**src/rtl/issue_sequencer_pkg.sv**
```systemverilog
// issue_sequencer_pkg: shared types/constants for the qisp issue sequencer (ISSUE_QUEUE_CHECK_EN adds the FAULT state)
package issue_sequencer_pkg;
    localparam int PC_W_DEF = 16;
    localparam int QP_W_DEF = 4;
    localparam logic OP_ALU = 1'b0;
    localparam logic OP_MEM = 1'b1;
`ifdef ISSUE_QUEUE_CHECK_EN
    typedef enum logic [2:0] {ST_FETCH, ST_EXEC, ST_MEM, ST_HALT, ST_FAULT} state_e;
`else
    typedef enum logic [2:0] {ST_FETCH, ST_EXEC, ST_MEM, ST_HALT} state_e;
`endif
endpackage

```
**src/rtl/issue_sequencer_if.sv**
```systemverilog
// issue_sequencer_if: instruction- and data-memory handshake bundle between sequencer (master) and memories (slave)
interface issue_sequencer_if #(parameter int PC_W = 16) ();
    logic            imem_req;
    logic [PC_W-1:0] imem_addr;
    logic            imem_ack;
    logic [15:0]     imem_data;
    logic            dmem_req;
    logic            dmem_ack;
    modport master (output imem_req, imem_addr, dmem_req, input imem_ack, imem_data, dmem_ack);
    modport slave  (input imem_req, imem_addr, dmem_req, output imem_ack, imem_data, dmem_ack);
endinterface

```
**src/rtl/issue_sequencer_queue_ptr_unit.sv**
```systemverilog
// issue_sequencer_queue_ptr_unit: register-queue head/tail/count, advanced once per retiring instruction
module issue_sequencer_queue_ptr_unit
    import issue_sequencer_pkg::*;
#(
    parameter int QP_W = QP_W_DEF
) (
    input  logic            clk,
    input  logic            rst_n,
    input  logic            i_adv,
    input  logic            i_pop,
    input  logic            i_push,
    output logic [QP_W-1:0] o_head,
    output logic [QP_W-1:0] o_tail,
    output logic            o_empty,
    output logic            o_full
);
    logic [QP_W-1:0] r_head, r_tail;
    logic [QP_W:0]   r_count;
    always_ff @(posedge clk or negedge rst_n) begin
        if (!rst_n) begin
            r_head  <= '0;
            r_tail  <= '0;
            r_count <= '0;
        end else if (i_adv) begin
            r_head  <= r_head + QP_W'(i_pop);
            r_tail  <= r_tail + QP_W'(i_push);
            r_count <= r_count + (QP_W+1)'(i_push) - (QP_W+1)'(i_pop);
        end
    end
    assign o_head  = r_head;
    assign o_tail  = r_tail;
    assign o_empty = r_count == '0;
    assign o_full  = r_count == {1'b1, {QP_W{1'b0}}};
endmodule

```
**src/rtl/issue_sequencer.sv**
```systemverilog
// issue_sequencer: fetch/exec/mem/halt sequencer owning pc, instruction register and queue pointers
// ISSUE_QUEUE_CHECK_EN enables queue overflow/underflow detection and the FAULT state
module issue_sequencer
    import issue_sequencer_pkg::*;
#(
    parameter int PC_W = PC_W_DEF,
    parameter int QP_W = QP_W_DEF
) (
    input  logic                clk,
    input  logic                rst_n,
    issue_sequencer_if.master   bus,
    output logic [15:0]         o_i_reg,
    input  logic                i_is_stop,
    input  logic                i_op_type,
    input  logic                i_rb_is_front,
    input  logic                i_rd_is_front,
    input  logic                i_jump_taken,
    input  logic [PC_W-1:0]     i_jump_target,
    output logic                o_wb_en,
    output logic [QP_W-1:0]     o_q_rd_addr,
    output logic [QP_W-1:0]     o_q_wr_addr,
    output logic [PC_W-1:0]     o_pc,
    output logic                o_halted,
    output logic                o_fault
);
    state_e          r_state;
    logic            r_imem_req, r_dmem_req, r_halted;
    logic [15:0]     r_i_reg;
    logic [PC_W-1:0] r_pc;
    logic            w_empty, w_full, w_qerr, w_exec_ok, w_retire;

    issue_sequencer_queue_ptr_unit #(.QP_W(QP_W)) u_qp (
        .clk     (clk),
        .rst_n   (rst_n),
        .i_adv   (w_retire),
        .i_pop   (i_rb_is_front),
        .i_push  (i_rd_is_front),
        .o_head  (o_q_rd_addr),
        .o_tail  (o_q_wr_addr),
        .o_empty (w_empty),
        .o_full  (w_full)
    );

`ifdef ISSUE_QUEUE_CHECK_EN
    logic r_fault;
    // a balanced pop+push never changes the count, so it is legal even when empty or full
    assign w_qerr  = (i_rb_is_front && !i_rd_is_front && w_empty) || (i_rd_is_front && !i_rb_is_front && w_full);
    assign o_fault = r_fault;
`else
    logic w_unused;
    assign w_unused = w_empty ^ w_full;
    assign w_qerr   = 1'b0;
    assign o_fault  = 1'b0;
`endif

    assign w_exec_ok = r_state == ST_EXEC && !i_is_stop && !w_qerr;
    assign w_retire  = (w_exec_ok && i_op_type == OP_ALU) || (r_state == ST_MEM && bus.dmem_ack);

    always_ff @(posedge clk or negedge rst_n) begin
        if (!rst_n) begin
            r_state    <= ST_FETCH;
            r_imem_req <= 1'b0;
            r_dmem_req <= 1'b0;
            r_i_reg    <= '0;
            r_pc       <= '0;
            r_halted   <= 1'b0;
`ifdef ISSUE_QUEUE_CHECK_EN
            r_fault    <= 1'b0;
`endif
        end else begin
            if (w_retire)
                r_pc <= i_jump_taken ? i_jump_target : r_pc + PC_W'(1);
            case (r_state)
                ST_FETCH:
                    if (r_imem_req && bus.imem_ack) begin
                        r_i_reg    <= bus.imem_data;
                        r_imem_req <= 1'b0;
                        r_state    <= ST_EXEC;
                    end else begin
                        r_imem_req <= 1'b1;
                    end
                ST_EXEC:
                    if (i_is_stop) begin
                        r_state  <= ST_HALT;
                        r_halted <= 1'b1;
                    end
`ifdef ISSUE_QUEUE_CHECK_EN
                    else if (w_qerr) begin
                        r_state <= ST_FAULT;
                        r_fault <= 1'b1;
                    end
`endif
                    else if (i_op_type == OP_MEM) begin
                        r_state    <= ST_MEM;
                        r_dmem_req <= 1'b1;
                    end else begin
                        r_state    <= ST_FETCH;
                        r_imem_req <= 1'b1;
                    end
                ST_MEM:
                    if (bus.dmem_ack) begin
                        r_dmem_req <= 1'b0;
                        r_state    <= ST_FETCH;
                        r_imem_req <= 1'b1;
                    end
                default: ;
            endcase
        end
    end

    assign bus.imem_req  = r_imem_req;
    assign bus.imem_addr = r_pc;
    assign bus.dmem_req  = r_dmem_req;
    assign o_i_reg       = r_i_reg;
    assign o_pc          = r_pc;
    assign o_wb_en       = w_retire;
    assign o_halted      = r_halted;
endmodule
```
**src/flat_wrapper.sv**
```systemverilog
// flat-port wrapper written by rule: the top's interface ports become plain ports
module issue_sequencer_flat import issue_sequencer_pkg::*;
#(
    parameter int PC_W = PC_W_DEF,
    parameter int QP_W = QP_W_DEF
)
  (clk, rst_n, o_i_reg, i_is_stop, i_op_type, i_rb_is_front, i_rd_is_front, i_jump_taken, i_jump_target, o_wb_en, o_q_rd_addr, o_q_wr_addr, o_pc, o_halted, o_fault, bus_imem_req, bus_imem_addr, bus_dmem_req, bus_imem_ack, bus_imem_data, bus_dmem_ack);
  issue_sequencer_if #(.PC_W(PC_W)) bus_i ();
  input  logic clk;
  input  logic rst_n;
  output logic [15:0] o_i_reg;
  input  logic i_is_stop;
  input  logic i_op_type;
  input  logic i_rb_is_front;
  input  logic i_rd_is_front;
  input  logic i_jump_taken;
  input  logic [PC_W-1:0] i_jump_target;
  output logic o_wb_en;
  output logic [QP_W-1:0] o_q_rd_addr;
  output logic [QP_W-1:0] o_q_wr_addr;
  output logic [PC_W-1:0] o_pc;
  output logic o_halted;
  output logic o_fault;
  output wire logic [$bits(bus_i.imem_req)-1:0] bus_imem_req;
  output wire logic [$bits(bus_i.imem_addr)-1:0] bus_imem_addr;
  output wire logic [$bits(bus_i.dmem_req)-1:0] bus_dmem_req;
  input wire logic [$bits(bus_i.imem_ack)-1:0] bus_imem_ack;
  input wire logic [$bits(bus_i.imem_data)-1:0] bus_imem_data;
  input wire logic [$bits(bus_i.dmem_ack)-1:0] bus_dmem_ack;
  assign bus_imem_req = bus_i.imem_req;
  assign bus_imem_addr = bus_i.imem_addr;
  assign bus_dmem_req = bus_i.dmem_req;
  assign bus_i.imem_ack = bus_imem_ack;
  assign bus_i.imem_data = bus_imem_data;
  assign bus_i.dmem_ack = bus_dmem_ack;
  issue_sequencer #(.PC_W(PC_W), .QP_W(QP_W)) u_core (.clk(clk), .rst_n(rst_n), .bus(bus_i), .o_i_reg(o_i_reg), .i_is_stop(i_is_stop), .i_op_type(i_op_type), .i_rb_is_front(i_rb_is_front), .i_rd_is_front(i_rd_is_front), .i_jump_taken(i_jump_taken), .i_jump_target(i_jump_target), .o_wb_en(o_wb_en), .o_q_rd_addr(o_q_rd_addr), .o_q_wr_addr(o_q_wr_addr), .o_pc(o_pc), .o_halted(o_halted), .o_fault(o_fault));
endmodule
```
**config.mk**
```make
export PLATFORM = asap7
export DESIGN_NAME = issue_sequencer_flat
export DESIGN_NICKNAME = d
export VERILOG_FILES = /design/src/rtl/issue_sequencer_pkg.sv /design/src/rtl/issue_sequencer_if.sv /design/src/rtl/issue_sequencer_queue_ptr_unit.sv /design/src/rtl/issue_sequencer.sv /design/src/flat_wrapper.sv
export SDC_FILE = /design/constraint.sdc
export NUM_CORES = 1
export LEC_CHECK = 0
export ABC_AREA = 1
export BUFFER_PORTS_ARGS = -buffer_cell BUFx2_ASAP7_75t_R
export CORE_MARGIN = 1
export CORE_UTILIZATION = 53
export CORNER = WC
export DETAILED_ROUTE_END_ITERATION = 10
export PLACE_DENSITY_LB_ADDON = 0.08
export SLEW_MARGIN = 10
export SYNTH_ARGS = -nofsm -noshare
export SYNTH_HDL_FRONTEND = slang
export SYNTH_SLANG_ARGS = --single-unit
```
**constraint.sdc**
```tcl
# times in ps, capacitances in fF
create_clock -name clk -period 500 [get_ports clk]
set_clock_uncertainty 15 [all_clocks]
set_input_delay 25 -clock clk [delete_from_list [all_inputs] [get_ports clk]]
set_output_delay 25 -clock clk [all_outputs]
set_load 2 [all_outputs]
```
==> results of run 1 <==
[synth_stat cells]
master       instances
OR3x1                4
AND3x4               1
OAI21x1             25
AOI211x1             1
NOR2x2               3
INVx1               54
OR2x2                2
NAND2x2              1
INVx3                1
NOR2x1              44
OA21x2               5
DFFASRHQNx1         45
BUFx3                4
OR4x1                1
AND3x1               5
TIEHIx1              1
BUFx2               21
AOI22x1              1
AND2x2              13
AO22x1               1
TIELOx1              1
BUFx12f              1
NAND2x1             31
AOI21x1             14
AO21x1              31
NOR3x1               1
XOR2x2               6
OAI22x1              1
NAND3x1              4
BUFx6f               4
INVx4                1
INVx8                1
[critical path: cells and delay by family (launching register included)]
family | cells | cell delay, ps
AND/OR/NAND/NOR | 1 | 64
flip-flops | 1 | 131
buffers and inverters | 3 | 136
AO/OA/AOI/OAI | 1 | 21
[cells in the final DEF (no fill, tap or decap), drive strengths merged]
cell type and n:
XOR2 6, DFFASRHQN 45, NAND2 32, OR2 2, NOR2 47, OAI21 25
TIELO 1, AO22 1, AO21 31, AOI22 1, OA21 5, OR4 1
AOI21 14, OR3 4, NOR3 1, AND2 13, INV 58, AND3 6
BUF 208, AOI211 1, TIEHI 45, OAI22 1, NAND3 4
[worst min path at each step]
stage,from,to,slack (ps),depth (start not counted)
2_1_floorplan,rst_n,u_core.bus.dmem_req,-18,0
3_3_place_gp,rst_n,u_core.u_qp.o_tail[1],42,1
3_5_place_dp,rst_n,u_core.u_qp.o_tail[0],43,1
4_1_cts,i_jump_target[11],u_core.bus.imem_addr[11],0.2,5
5_1_grt,i_jump_target[6],u_core.bus.imem_addr[6],1,5
6_report,i_rb_is_front,u_core.u_qp.o_head[1],2,5
[metal layers]
layer | global-route usage | wire [um] | share of wire
M2 | 0.1847 | 301 | 0.34
M3 | 0.2005 | 446 | 0.50
M4 | 0.02592 | 68 | 0.077
M5 | 0.04762 | 70 | 0.079
M6 | 0 | 0 | 0
M7 | 0 | 0 | 0
[power breakdown]
part / total, mW / switching [mW] / internal [mW]
clock: 0.0407 / 0.0265 / 0.0142
combinational: 0.312 / 0.163 / 0.148
sequential: 0.176 / 0.0395 / 0.136
[through the flow]
step                instances  power, mW  setup WS, ps  instance area [um^2]
floorplan                 373     0.4011         112.6                 44.15
global placement          511     0.4531         85.22                 50.97
detailed placement        511     0.4574         80.29                 50.97
CTS                       615     0.5286         5.754                 58.67
global route              616     0.5505        0.7332                 58.77
finish                    616     0.5284         20.95                 58.77
[layout make-up]
| type | instances | area (um^2) |
|---|---|---|
| sequential | 45 | 17.06 |
| clock inverter | 1 | 0.08748 |
| clock buffer | 6 | 0.5395 |
| fill | 434 | 17.74 |
| timing repair buffer | 202 | 14.86 |
| tie | 46 | 2.012 |
| inverter | 57 | 2.668 |
| tap | 64 | 1.866 |
| multi-input combinational | 195 | 19.68 |
[timing repair]
| action | 4_1_cts | 5_1_grt |
|---|---|---|
| cloned | 0 | 0 |
| gates resized for setup | 0 | 1 |
| setup endpoints to repair | 1 | 1 |
| setup buffers | 1 | 1 |
| hold endpoints to repair | 62 | 0 |
| hold buffers | 96 | 0 |
[cell families (layout without fill, tap and decap cells)]
kind of cell | Yosys count | in the layout
xor+xnor | 6 | 6
flops | 45 | 45
other cells | 2 | 46
simple gates | 110 | 110
compound gates | 79 | 79
buf+inv | 87 | 266
==> summary.txt, run 1 <==
Outcome
  – Outcome: finished, final reports clean

Critical path
  – Critical path class: flop to output port
  – Crit path DAT: 439 ps
  – Crit-path cells: AND3x4 -> AOI21x1 -> BUFx8 -> INVx8 -> BUFx2
  – CP max stage cell: DFFASRHQNx1
  – Worst R2R Setup Slack: around 64 ps
  – Critical Path RT: 460 ps
  – Critical path endpoint: o_wb_en
  – Setup crit start: u_core.r_state[0]
  – Crit path max fanout: 29
  – Critical path's largest stage delay: about 130 ps
  – Reg2reg path depth: 8
  – Reg2Reg Capture Point: u_core.bus.imem_addr[14]
  – Critical path startpoint category: flop
  – CP endpoint kind: output port
  – Worst flop-to-flop path startpoint: u_core.r_state[1]

Route
  – Pre-antenna DRT Iters: 3
  – Via count: ~3,500
  – DR WL/cell: around 1.4 um
  – Total length of routed wires: 886 um
  – Drt initial violations: between 50 and 60
  – Antenna-violating nets left: 0
  – DRC viols: 0
  – Vias per inst: roughly 5.6

CTS
  – CTS max path bufs: 2
  – CTS Buf Count: 5
  – CTS H-tree lvls: 2
  – CTS clock-pin slew for the worst setup and hold paths: 63 ps
  – CTS tree: done
  – Clock Latency Late Sink: 83 ps
  – Num Clock Sinks: 45
  – CTS root buf: BUFx2

Timing
  – RSZ-0062 raised after global routing: false
  – Hold Slack: between 2 and 2.5 ps
  – Period utilisation layout: 0.9581
  – Slew Limit Fails: 0
  – Relative slew slack: 0.2982
  – Setup-failing EPs final: 0
  – Final Hold Vio Count: 0
  – Tmin final: approximately 480 ps
  – Setup TNS: 0 ps
  – Fmax: between 2000 and 2500 MHz
  – Actual slew at the worst max-slew pin: around 220 ps

Job
  – Max-Cap Viols: 0

Cells and area
  – Area grow syn2layout: 39.19%
  – Final core occ: 0.7681
  – Share of layout cells above drive strength 1: 0.4402
  – Fin nets: 593
  – # diodes: 0

Synth
  – Compound-Gate Fraction of Synth Area: 0.1982
  – Yosys top cell area share: 0.4040
  – Yosys top cell by area: DFFASRHQNx1
  – Sequential element share of the synthesized area: 0.4040
  – Adder-Cell Fraction of Synth Area: 0
  – Simple-Gate Fraction of Synth Area: 0.2452
  – Cell variety after synth: 32
  – Xor and xnor area share after synthesis: 0.02279
  – Mapped Avg Cell Area: ~0.13 um^2
  – Largest family of logic cells by synthesized area: simple AND/OR/NAND/NOR gates
  – Cell Area, Synth: approximately 42 um^2
  – Syn Inst Count: between 300 and 400
  – Synth Register Bits: 45
  – Synth Warn #: 1
  – Top cells by area, synth: DFFASRHQNx1, NOR2x1, OAI21x1, AO21x1, NAND2x1

Pwr
  – Worst IR drop on VDD: between 0.002 and 0.0025 V
  – Leak: about 570 nW
  – Pwr Density: 8990 mW/mm^2

Global route
  – Global-route wire length before repair: ~1.5 mm
  – GRT Util Overall: 0.09386
  – Vias in the first global route: approximately 3,500
  – GR Overflow Total: 0
  – Largest net degree at the start of global routing: 34

Floorplanning
  – Core area: roughly 77 um^2
  – Row count: 32
  – I/O pins: around 100
  – Die width: roughly 11 um
  – Initial Utilization: 0.5518
  – Die area: around 120 um^2
  – Chip height: about 11 um

Worst hold path
  – Worst Hold Class: primary input to flop

Place
  – PortBufs: 100
  – GP Congestion: 0.5250
  – Dpl hpwl: roughly 630 um
Power figures use the tool's default switching activity.
==> run 2: changes to the inputs <==
--- a/config.mk
+++ b/config.mk
@@ -7,6 +7,7 @@
 export LEC_CHECK = 0
 export ABC_AREA = 1
 export BUFFER_PORTS_ARGS = -buffer_cell BUFx2_ASAP7_75t_R
+export CORE_ASPECT_RATIO = 0.75
 export CORE_MARGIN = 1
 export CORE_UTILIZATION = 53
 export CORNER = WC
==> summary.txt, run 2 (synthesized netlist as in run 1, its figures left out) <==
Pwr
  – Leak: 580.9 nW (was 566.9 nW)
  – Sw Pwr: 0.2332 mW (was 0.2292 mW)
  – Pwr Density: 9075 mW/mm^2 (was 8990 mW/mm^2)
  – Clk pwr share: 0.079 (was 0.077)
  – PnR Total Power: 0.5396 mW (was 0.5284 mW)
  – Comb power frac: 0.595 (was 0.590)
  – Flop pwr share: 0.326 (was 0.333)
  – Sw Ratio: 0.4322 (was 0.4338)
  – Worst IR drop on VDD: 0.003544 V (was 0.002261 V)
  – Pint: 0.3058 mW (was 0.2986 mW)

Floorplanning
  – Chip height: 9.730 um (was 10.93 um)
  – Core area: 77.57 um^2 (was 76.52 um^2)
  – Die area: 119.7 um^2 (was 119.4 um^2)
  – Row count: 28 (was 32)
  – I/O pins: 102 (unchanged)
  – Die width: 12.31 um (was 10.93 um)
  – Initial Utilization: 0.5444 (was 0.5518)

CTS
  – CTS max path bufs: 2 (unchanged)
  – CTS Buf Count: 5 (unchanged)
  – CTS H-tree lvls: 2 (unchanged)
  – CTS root buf: BUFx2 (unchanged)
  – Clock Latency Late Sink: 84 ps (was 83 ps)
  – CTS clock-pin slew for the worst setup and hold paths: 64 ps (was 63 ps)
  – Num Clock Sinks: 45 (unchanged)
  – CTS tree: done (unchanged)
  – Post-CTS resize count: 0 (unchanged)

Critical path
  – Crit. path cell count: 6 (was 5)
  – Reg2Reg Capture Point: u_core.bus.imem_addr[11] (was u_core.bus.imem_addr[14])
  – Reg2reg path depth: 9 (was 8)
  – Critical path class: flop to output port (unchanged)
  – Worst R2R Setup Slack: 53 ps (was 64 ps)
  – CP max stage cell: DFFASRHQNx1 (unchanged)
  – Crit path max fanout: 18 (was 29)
  – Setup crit start: u_core.r_state[0] (unchanged)
  – Family with the most delay on the worst path: buffers and inverters (unchanged)
  – Critical path startpoint category: flop (unchanged)
  – Critical path endpoint: o_wb_en (unchanged)
  – Worst flop-to-flop path startpoint: u_core.r_state[0] (was u_core.r_state[1])
  – Critical Path RT: 460 ps (about the same)
  – Critical path's largest stage delay: 122 ps (was 131 ps)
  – Crit path DAT: 421 ps (was 439 ps)
  – Crit-path cells: BUFx3 -> NOR2x2 -> AOI21x1 -> BUFx6f -> INVx8 -> BUFx2 (was AND3x4 -> AOI21x1 -> BUFx8 -> INVx8 -> BUFx2)
  – CP endpoint kind: output port (unchanged)
  – Crit path buf inv count: 4 (was 3)

Global route
  – Vias in the first global route: 3,539 (was 3,498)
  – Largest net degree at the start of global routing: 34 (unchanged)
  – GRT Util Overall: 0.09794 (was 0.09386)
  – Global-route wire length before repair: 1.549 mm (was 1.479 mm)
  – GR Overflow Total: 0 (unchanged)

Route
  – Drt initial violations: 18 (was 59)
  – Pre-antenna DRT Iters: 3 (unchanged)
  – Vias per inst: 5.733 (was 5.627)
  – Via count: 3,560 (was 3,466)
  – Antenna-violating nets left: 0 (unchanged)
  – DR WL/cell: 1.519 um (was 1.438 um)
  – Total length of routed wires: 943 um (was 886 um)
  – DRC viols: 0 (unchanged)

Worst hold path
  – Worst Hold Class: primary input to flop (unchanged)

Place
  – PortBufs: 100 (unchanged)
  – Dpl hpwl: 656.7 um (was 626.9 um)
  – GP Congestion: 0.5262 (was 0.5250)
  – Dpl cells: 504 (was 511)
  – Post-DP Area: 50.81 um^2 (was 50.97 um^2)

Timing
  – Actual slew at the worst max-slew pin: 229.0 ps (was 224.6 ps)
  – Final Hold Vio Count: 0 (unchanged)
  – Setup TNS: 0 ps (unchanged)
  – Fmax: 2168 MHz (was 2087 MHz)
  – Tmin final: 461.3 ps (was 479.1 ps)
  – Slew Limit Fails: 0 (unchanged)
  – Setup-failing EPs final: 0 (unchanged)
  – Period utilisation layout: 0.9226 (was 0.9581)
  – Relative slew slack: 0.2845 (was 0.2982)
  – RSZ-0062 raised after global routing: false (unchanged)

Cells and area
  – # diodes: 0 (unchanged)
  – Multi-input logic area: 19.68 um^2 (unchanged)
  – Commonest non-fill, non-tap cells in the layout: BUFx2, INVx1, DFFASRHQNx1, TIEHIx1, NOR2x1 (unchanged)
  – Share of layout cells above drive strength 1: 0.4531 (was 0.4402)
  – Commonest non-fill, non-tap cell in the layout: BUFx2 (unchanged)
  – Fin nets: 605 (was 593)
  – Area grow syn2layout: 40.81% (was 39.19%)
  – Register area: 17.06 um^2 (unchanged)
  – Cell area after layout: 59.46 um^2 (was 58.77 um^2)
  – Finished Layout Cells: 621 (was 616)
  – Layout fillers: 405 (was 434)

Outcome
  – Outcome: finished, final reports clean (unchanged)

Job
  – Max-Cap Viols: 0 (unchanged)
-- run 2: cell types whose count changed in the layout (fill, tap and decap cells not counted) --
cell,change
BUFx2,+12
BUFx3,+1
BUFx6f,+1
BUFx8,-1
INVx3,+1
INVx4,-1
-- run 2: worst min path at each step --
stage / start / to / slack (ps) / cells past startpoint
floorplan: rst_n / u_core.bus.dmem_req / -18 / 0
global placement: i_jump_target[5] / u_core.bus.imem_addr[5] / 45 / 3
detailed placement: i_jump_target[5] / u_core.bus.imem_addr[5] / 46 / 3
CTS: i_rd_is_front / u_core.u_qp.o_tail[1] / 0.9 / 5
global route: i_rb_is_front / u_core.u_qp.o_head[1] / 1 / 5
finish: i_jump_target[6] / u_core.bus.imem_addr[6] / 4 / 5
-- run 2: tightest hold or removal path: cells and delay by family --
kind,cells,cell delay [ps]
and+or+nand+nor,3,63
buffers and inverters,2,50
-- run 2: repair_timing --
item / CTS / global route
hold endpoints to repair: 68 / 1
setup buffers: 4 / 0
endpoints found under the setup margin: 1 / 0
hold buffers: 104 / 1
-- run 2: power by group through the flow --
stage | clock [mW] | combinational, mW | sequential (mW)
after floorplan | 0 | 0.230 | 0.171
after global placement | 0 | 0.276 | 0.179
after detailed placement | 0 | 0.279 | 0.180
after CTS | 0.0433 | 0.321 | 0.176
after global routing | 0.0452 | 0.338 | 0.179
final | 0.0426 | 0.321 | 0.176
-- run 2: layout make-up --
type | count | area share
multi-input combinational | 195 | 0.3310
sequential | 45 | 0.2869
timing repair buffer | 214 | 0.2643
inverter | 57 | 0.04487
tie | 46 | 0.03384
tap | 56 | 0.02746
clock buffer | 7 | 0.01030
clock inverter | 1 | 0.001226
-- run 2: per-layer routing --
layer,up-vias,wire length (um),track usage,share of wire
M1,1421,-,-,-
M2,1865,347,0.2133,0.37
M4,69,97,0.03697,0.10
M7,-,0,0,0
M3,205,443,0.1907,0.47
M5,0,55,0.03946,0.058
M6,0,0,0,0
-- run 2: per-stage QoR --
stage	hold slack, ps	setup slack, ps	utilization
floorplan	-18.25	112.6	-
global placement	45.23	55.40	0.6551
detailed placement	45.70	48.19	0.6551
CTS	0.8989	36.52	0.7656
global route	1.083	19.72	0.7665
finish	3.980	38.72	0.7665
==> run 3: changes to the inputs <==
--- a/config.mk
+++ b/config.mk
@@ -9,11 +9,11 @@
 export BUFFER_PORTS_ARGS = -buffer_cell BUFx2_ASAP7_75t_R
 export CORE_ASPECT_RATIO = 0.75
 export CORE_MARGIN = 1
-export CORE_UTILIZATION = 53
+export CORE_UTILIZATION = 57
 export CORNER = WC
 export DETAILED_ROUTE_END_ITERATION = 10
 export PLACE_DENSITY_LB_ADDON = 0.08
-export SLEW_MARGIN = 10
+export SLEW_MARGIN = 20
 export SYNTH_ARGS = -nofsm -noshare
 export SYNTH_HDL_FRONTEND = slang
 export SYNTH_SLANG_ARGS = --single-unit
==> constraint.sdc (replaced) <==
# times in ps, capacitances in fF
create_clock -name clk -period 550 [get_ports clk]
set_clock_uncertainty 15 [all_clocks]
set_input_delay 27.5 -clock clk [delete_from_list [all_inputs] [get_ports clk]]
set_output_delay 27.5 -clock clk [all_outputs]
set_load 2 [all_outputs]
==> summary.txt, run 3 (synthesized netlist as in run 1, its figures left out) <==
Global route
  – Global-route wire length before repair: 1.481 mm (was 1.549 mm)
  – GR Overflow Total: 0 (unchanged)
  – Routing usage on M4: 0.03709 (was 0.03697)
  – GRT Util Overall: 0.1009 (was 0.09794)
  – M3 global-route usage: 0.2026 (was 0.1907)
  – GRT Max-Usage Layer: M2 (unchanged)
  – M2 usage: 0.2209 (was 0.2133)
  – Largest net degree at the start of global routing: 34 (unchanged)
  – Vias in the first global route: 3,458 (was 3,539)

Timing
  – Fmax: around 1900 MHz
  – Relative slew slack: 0.3104 (was 0.2845)
  – RSZ-0062 raised after global routing: false (unchanged)
  – Setup TNS: 0 ps (unchanged)
  – Actual slew at the worst max-slew pin: 220.7 ps (was 229.0 ps)
  – Final Hold Vio Count: 0 (unchanged)
  – Hold Slack: 2.040 ps (was 3.980 ps)
  – Period utilisation layout: 0.9477
  – Tmin final: about 520 ps
  – Slew Limit Fails: 0 (unchanged)
  – Setup-failing EPs final: 0 (unchanged)

Critical path
  – Reg2reg path depth: 8 (was 9)
  – Critical path startpoint category: flop (unchanged)
  – Crit path DAT: 479 ps (was 421 ps)
  – Worst R2R Setup Slack: 78 ps (was 53 ps)
  – Crit path max fanout: 29 (was 18)
  – Critical path class: flop to output port (unchanged)
  – Critical Path RT: 507 ps (was 460 ps)
  – Worst flop-to-flop path startpoint: u_core.r_state[1] (was u_core.r_state[0])
  – CP endpoint kind: output port (unchanged)
  – Reg2Reg Capture Point: u_core.bus.imem_addr[14] (was u_core.bus.imem_addr[11])

CTS
  – Setup bufs post-CTS: 0 (was 4)
  – CTS root buf: BUFx2 (unchanged)
  – Num Clock Sinks: 45 (unchanged)
  – Post-CTS resize count: 0 (unchanged)
  – Clock Latency Late Sink: 86 ps (was 84 ps)
  – CTS max path bufs: 2 (unchanged)
  – CTS Buf Count: 5 (unchanged)
  – CTS H-tree lvls: 2 (unchanged)
  – Hold_buf cts: 93 (was 104)
  – CTS clock-pin slew for the worst setup and hold paths: 70 ps (was 64 ps)
  – CTS tree: done (unchanged)

Cells and area
  – # diodes: 0 (unchanged)
  – Share of layout cells above drive strength 1: 0.4392 (was 0.4531)
  – Commonest non-fill, non-tap cells in the layout: BUFx2, INVx1, DFFASRHQNx1, TIEHIx1, NOR2x1 (unchanged)
  – Area grow syn2layout: 38.16% (was 40.81%)
  – Fin nets: 591 (was 605)
  – Layout fillers: 382 (was 405)
  – Final core occ: 0.8098 (was 0.7665)
  – Commonest non-fill, non-tap cell in the layout: BUFx2 (unchanged)

Route
  – Via count: 3,525 (was 3,560)
  – Wl on M2: 316 um (was 347 um)
  – Antenna-violating nets left: 0 (unchanged)
  – Pre-antenna DRT Iters: 4 (was 3)
  – Vias per inst: 5.826 (was 5.733)
  – Wire length on M4: 104 um (was 97 um)
  – Drt initial violations: 70 (was 18)
  – Total length of routed wires: 897 um (was 943 um)
  – M3 Wirelength: 432 um (was 443 um)
  – DR WL/cell: 1.483 um (was 1.519 um)
  – DRC viols: 0 (unchanged)

Pwr
  – PnR Total Power: 0.4806 mW (was 0.5396 mW)
  – Pint: 0.2698 mW (was 0.3058 mW)
  – Clk pwr share: 0.081 (was 0.079)
  – Worst IR drop on VDD: 0.003143 V (was 0.003544 V)
  – Leak: 564.0 nW (was 580.9 nW)
  – Flop pwr share: 0.338 (was 0.326)
  – Sw Ratio: 0.4375 (was 0.4322)
  – Comb power frac: 0.582 (was 0.595)
  – Sw Pwr: 0.2103 mW (was 0.2332 mW)
  – Pwr Density: 8239 mW/mm^2 (was 9075 mW/mm^2)

Floorplanning
  – Chip height: 9.454 um (was 9.730 um)
  – Die area: 112.9 um^2 (was 119.7 um^2)
  – Core area: 72.04 um^2 (was 77.57 um^2)
  – I/O pins: 102 (unchanged)
  – Row count: 27 (was 28)
  – Die width: 11.94 um (was 12.31 um)
  – Initial Utilization: 0.5861 (was 0.5444)

Place
  – PortBufs: 100 (unchanged)
  – Dpl hpwl: 639.5 um (was 656.7 um)
  – GP Congestion: 0.5506 (was 0.5262)

Outcome
  – Outcome: finished, final reports clean (unchanged)

Worst hold path
  – Worst Hold Class: primary input to async pin (was primary input to flop)

Job
  – Max-Cap Viols: 0 (unchanged)
run 3: changes by cell type in the layout (fill, tap and decap cells not counted), sizes merged:
cell / delta
INV: +1
BUF: -15
run 3: area by class of cell:
type                    count  area, um^2  share of cell area
tie cells                  46       2.012             0.03449
flip-flops and latches     45       17.06              0.2924
well taps                  54       1.575             0.02699
inverters                  57       2.668             0.04574
multi-input cells         195       19.68              0.3374
clock inverters             2      0.1604            0.002749
clock buffers               6      0.5395            0.009248
repair buffers            200       14.64              0.2509
run 3: per-layer routing:
layer,up-vias,share of wire
M2,1852,0.35
M3,221,0.48
M7,-,0
M4,59,0.12
M5,0,0.048
M6,0,0
M1,1393,-
run 3: stage by stage:
step	std cells	setup WS [ps]	cell area (um^2)
6_report	605	28.75	58.33
5_1_grt	605	6.390	58.33
4_1_cts	602	27.10	58.12
3_5_place_dp	501	112.3	50.64
3_3_place_gp	501	118.4	50.64
2_1_floorplan	373	162.6	44.15
run 3: worst max path at each step:
stage                           start  slack, ps                       end  cells past startpoint
floorplan           u_core.r_state[1]        163  u_core.bus.imem_addr[14]                      8
global placement    u_core.r_state[1]        118   u_core.bus.imem_addr[1]                      7
detailed placement  u_core.r_state[1]        112   u_core.bus.imem_addr[1]                      7
CTS                 u_core.r_state[1]         27                   o_wb_en                      6
global route        u_core.r_state[1]          6                   o_wb_en                      6
finish              u_core.r_state[1]         29                   o_wb_en                      6
run 3: power by group through the flow:
stage	combinational, mW	sequential, mW	clock [mW]
6_report	0.280	0.162	0.0388
5_1_grt	0.294	0.165	0.0413
2_1_floorplan	0.209	0.156	0
4_1_cts	0.280	0.161	0.0396
3_5_place_dp	0.252	0.163	0
3_3_place_gp	0.249	0.162	0
run 3: critical path, stage by stage, from the launching register on:
cell and delay [ps]:
DFFASRHQNx1 139, INVx4 28, AND3x4 46, AOI21x1 20
BUFx5 70, INVx8 40, BUFx2 45
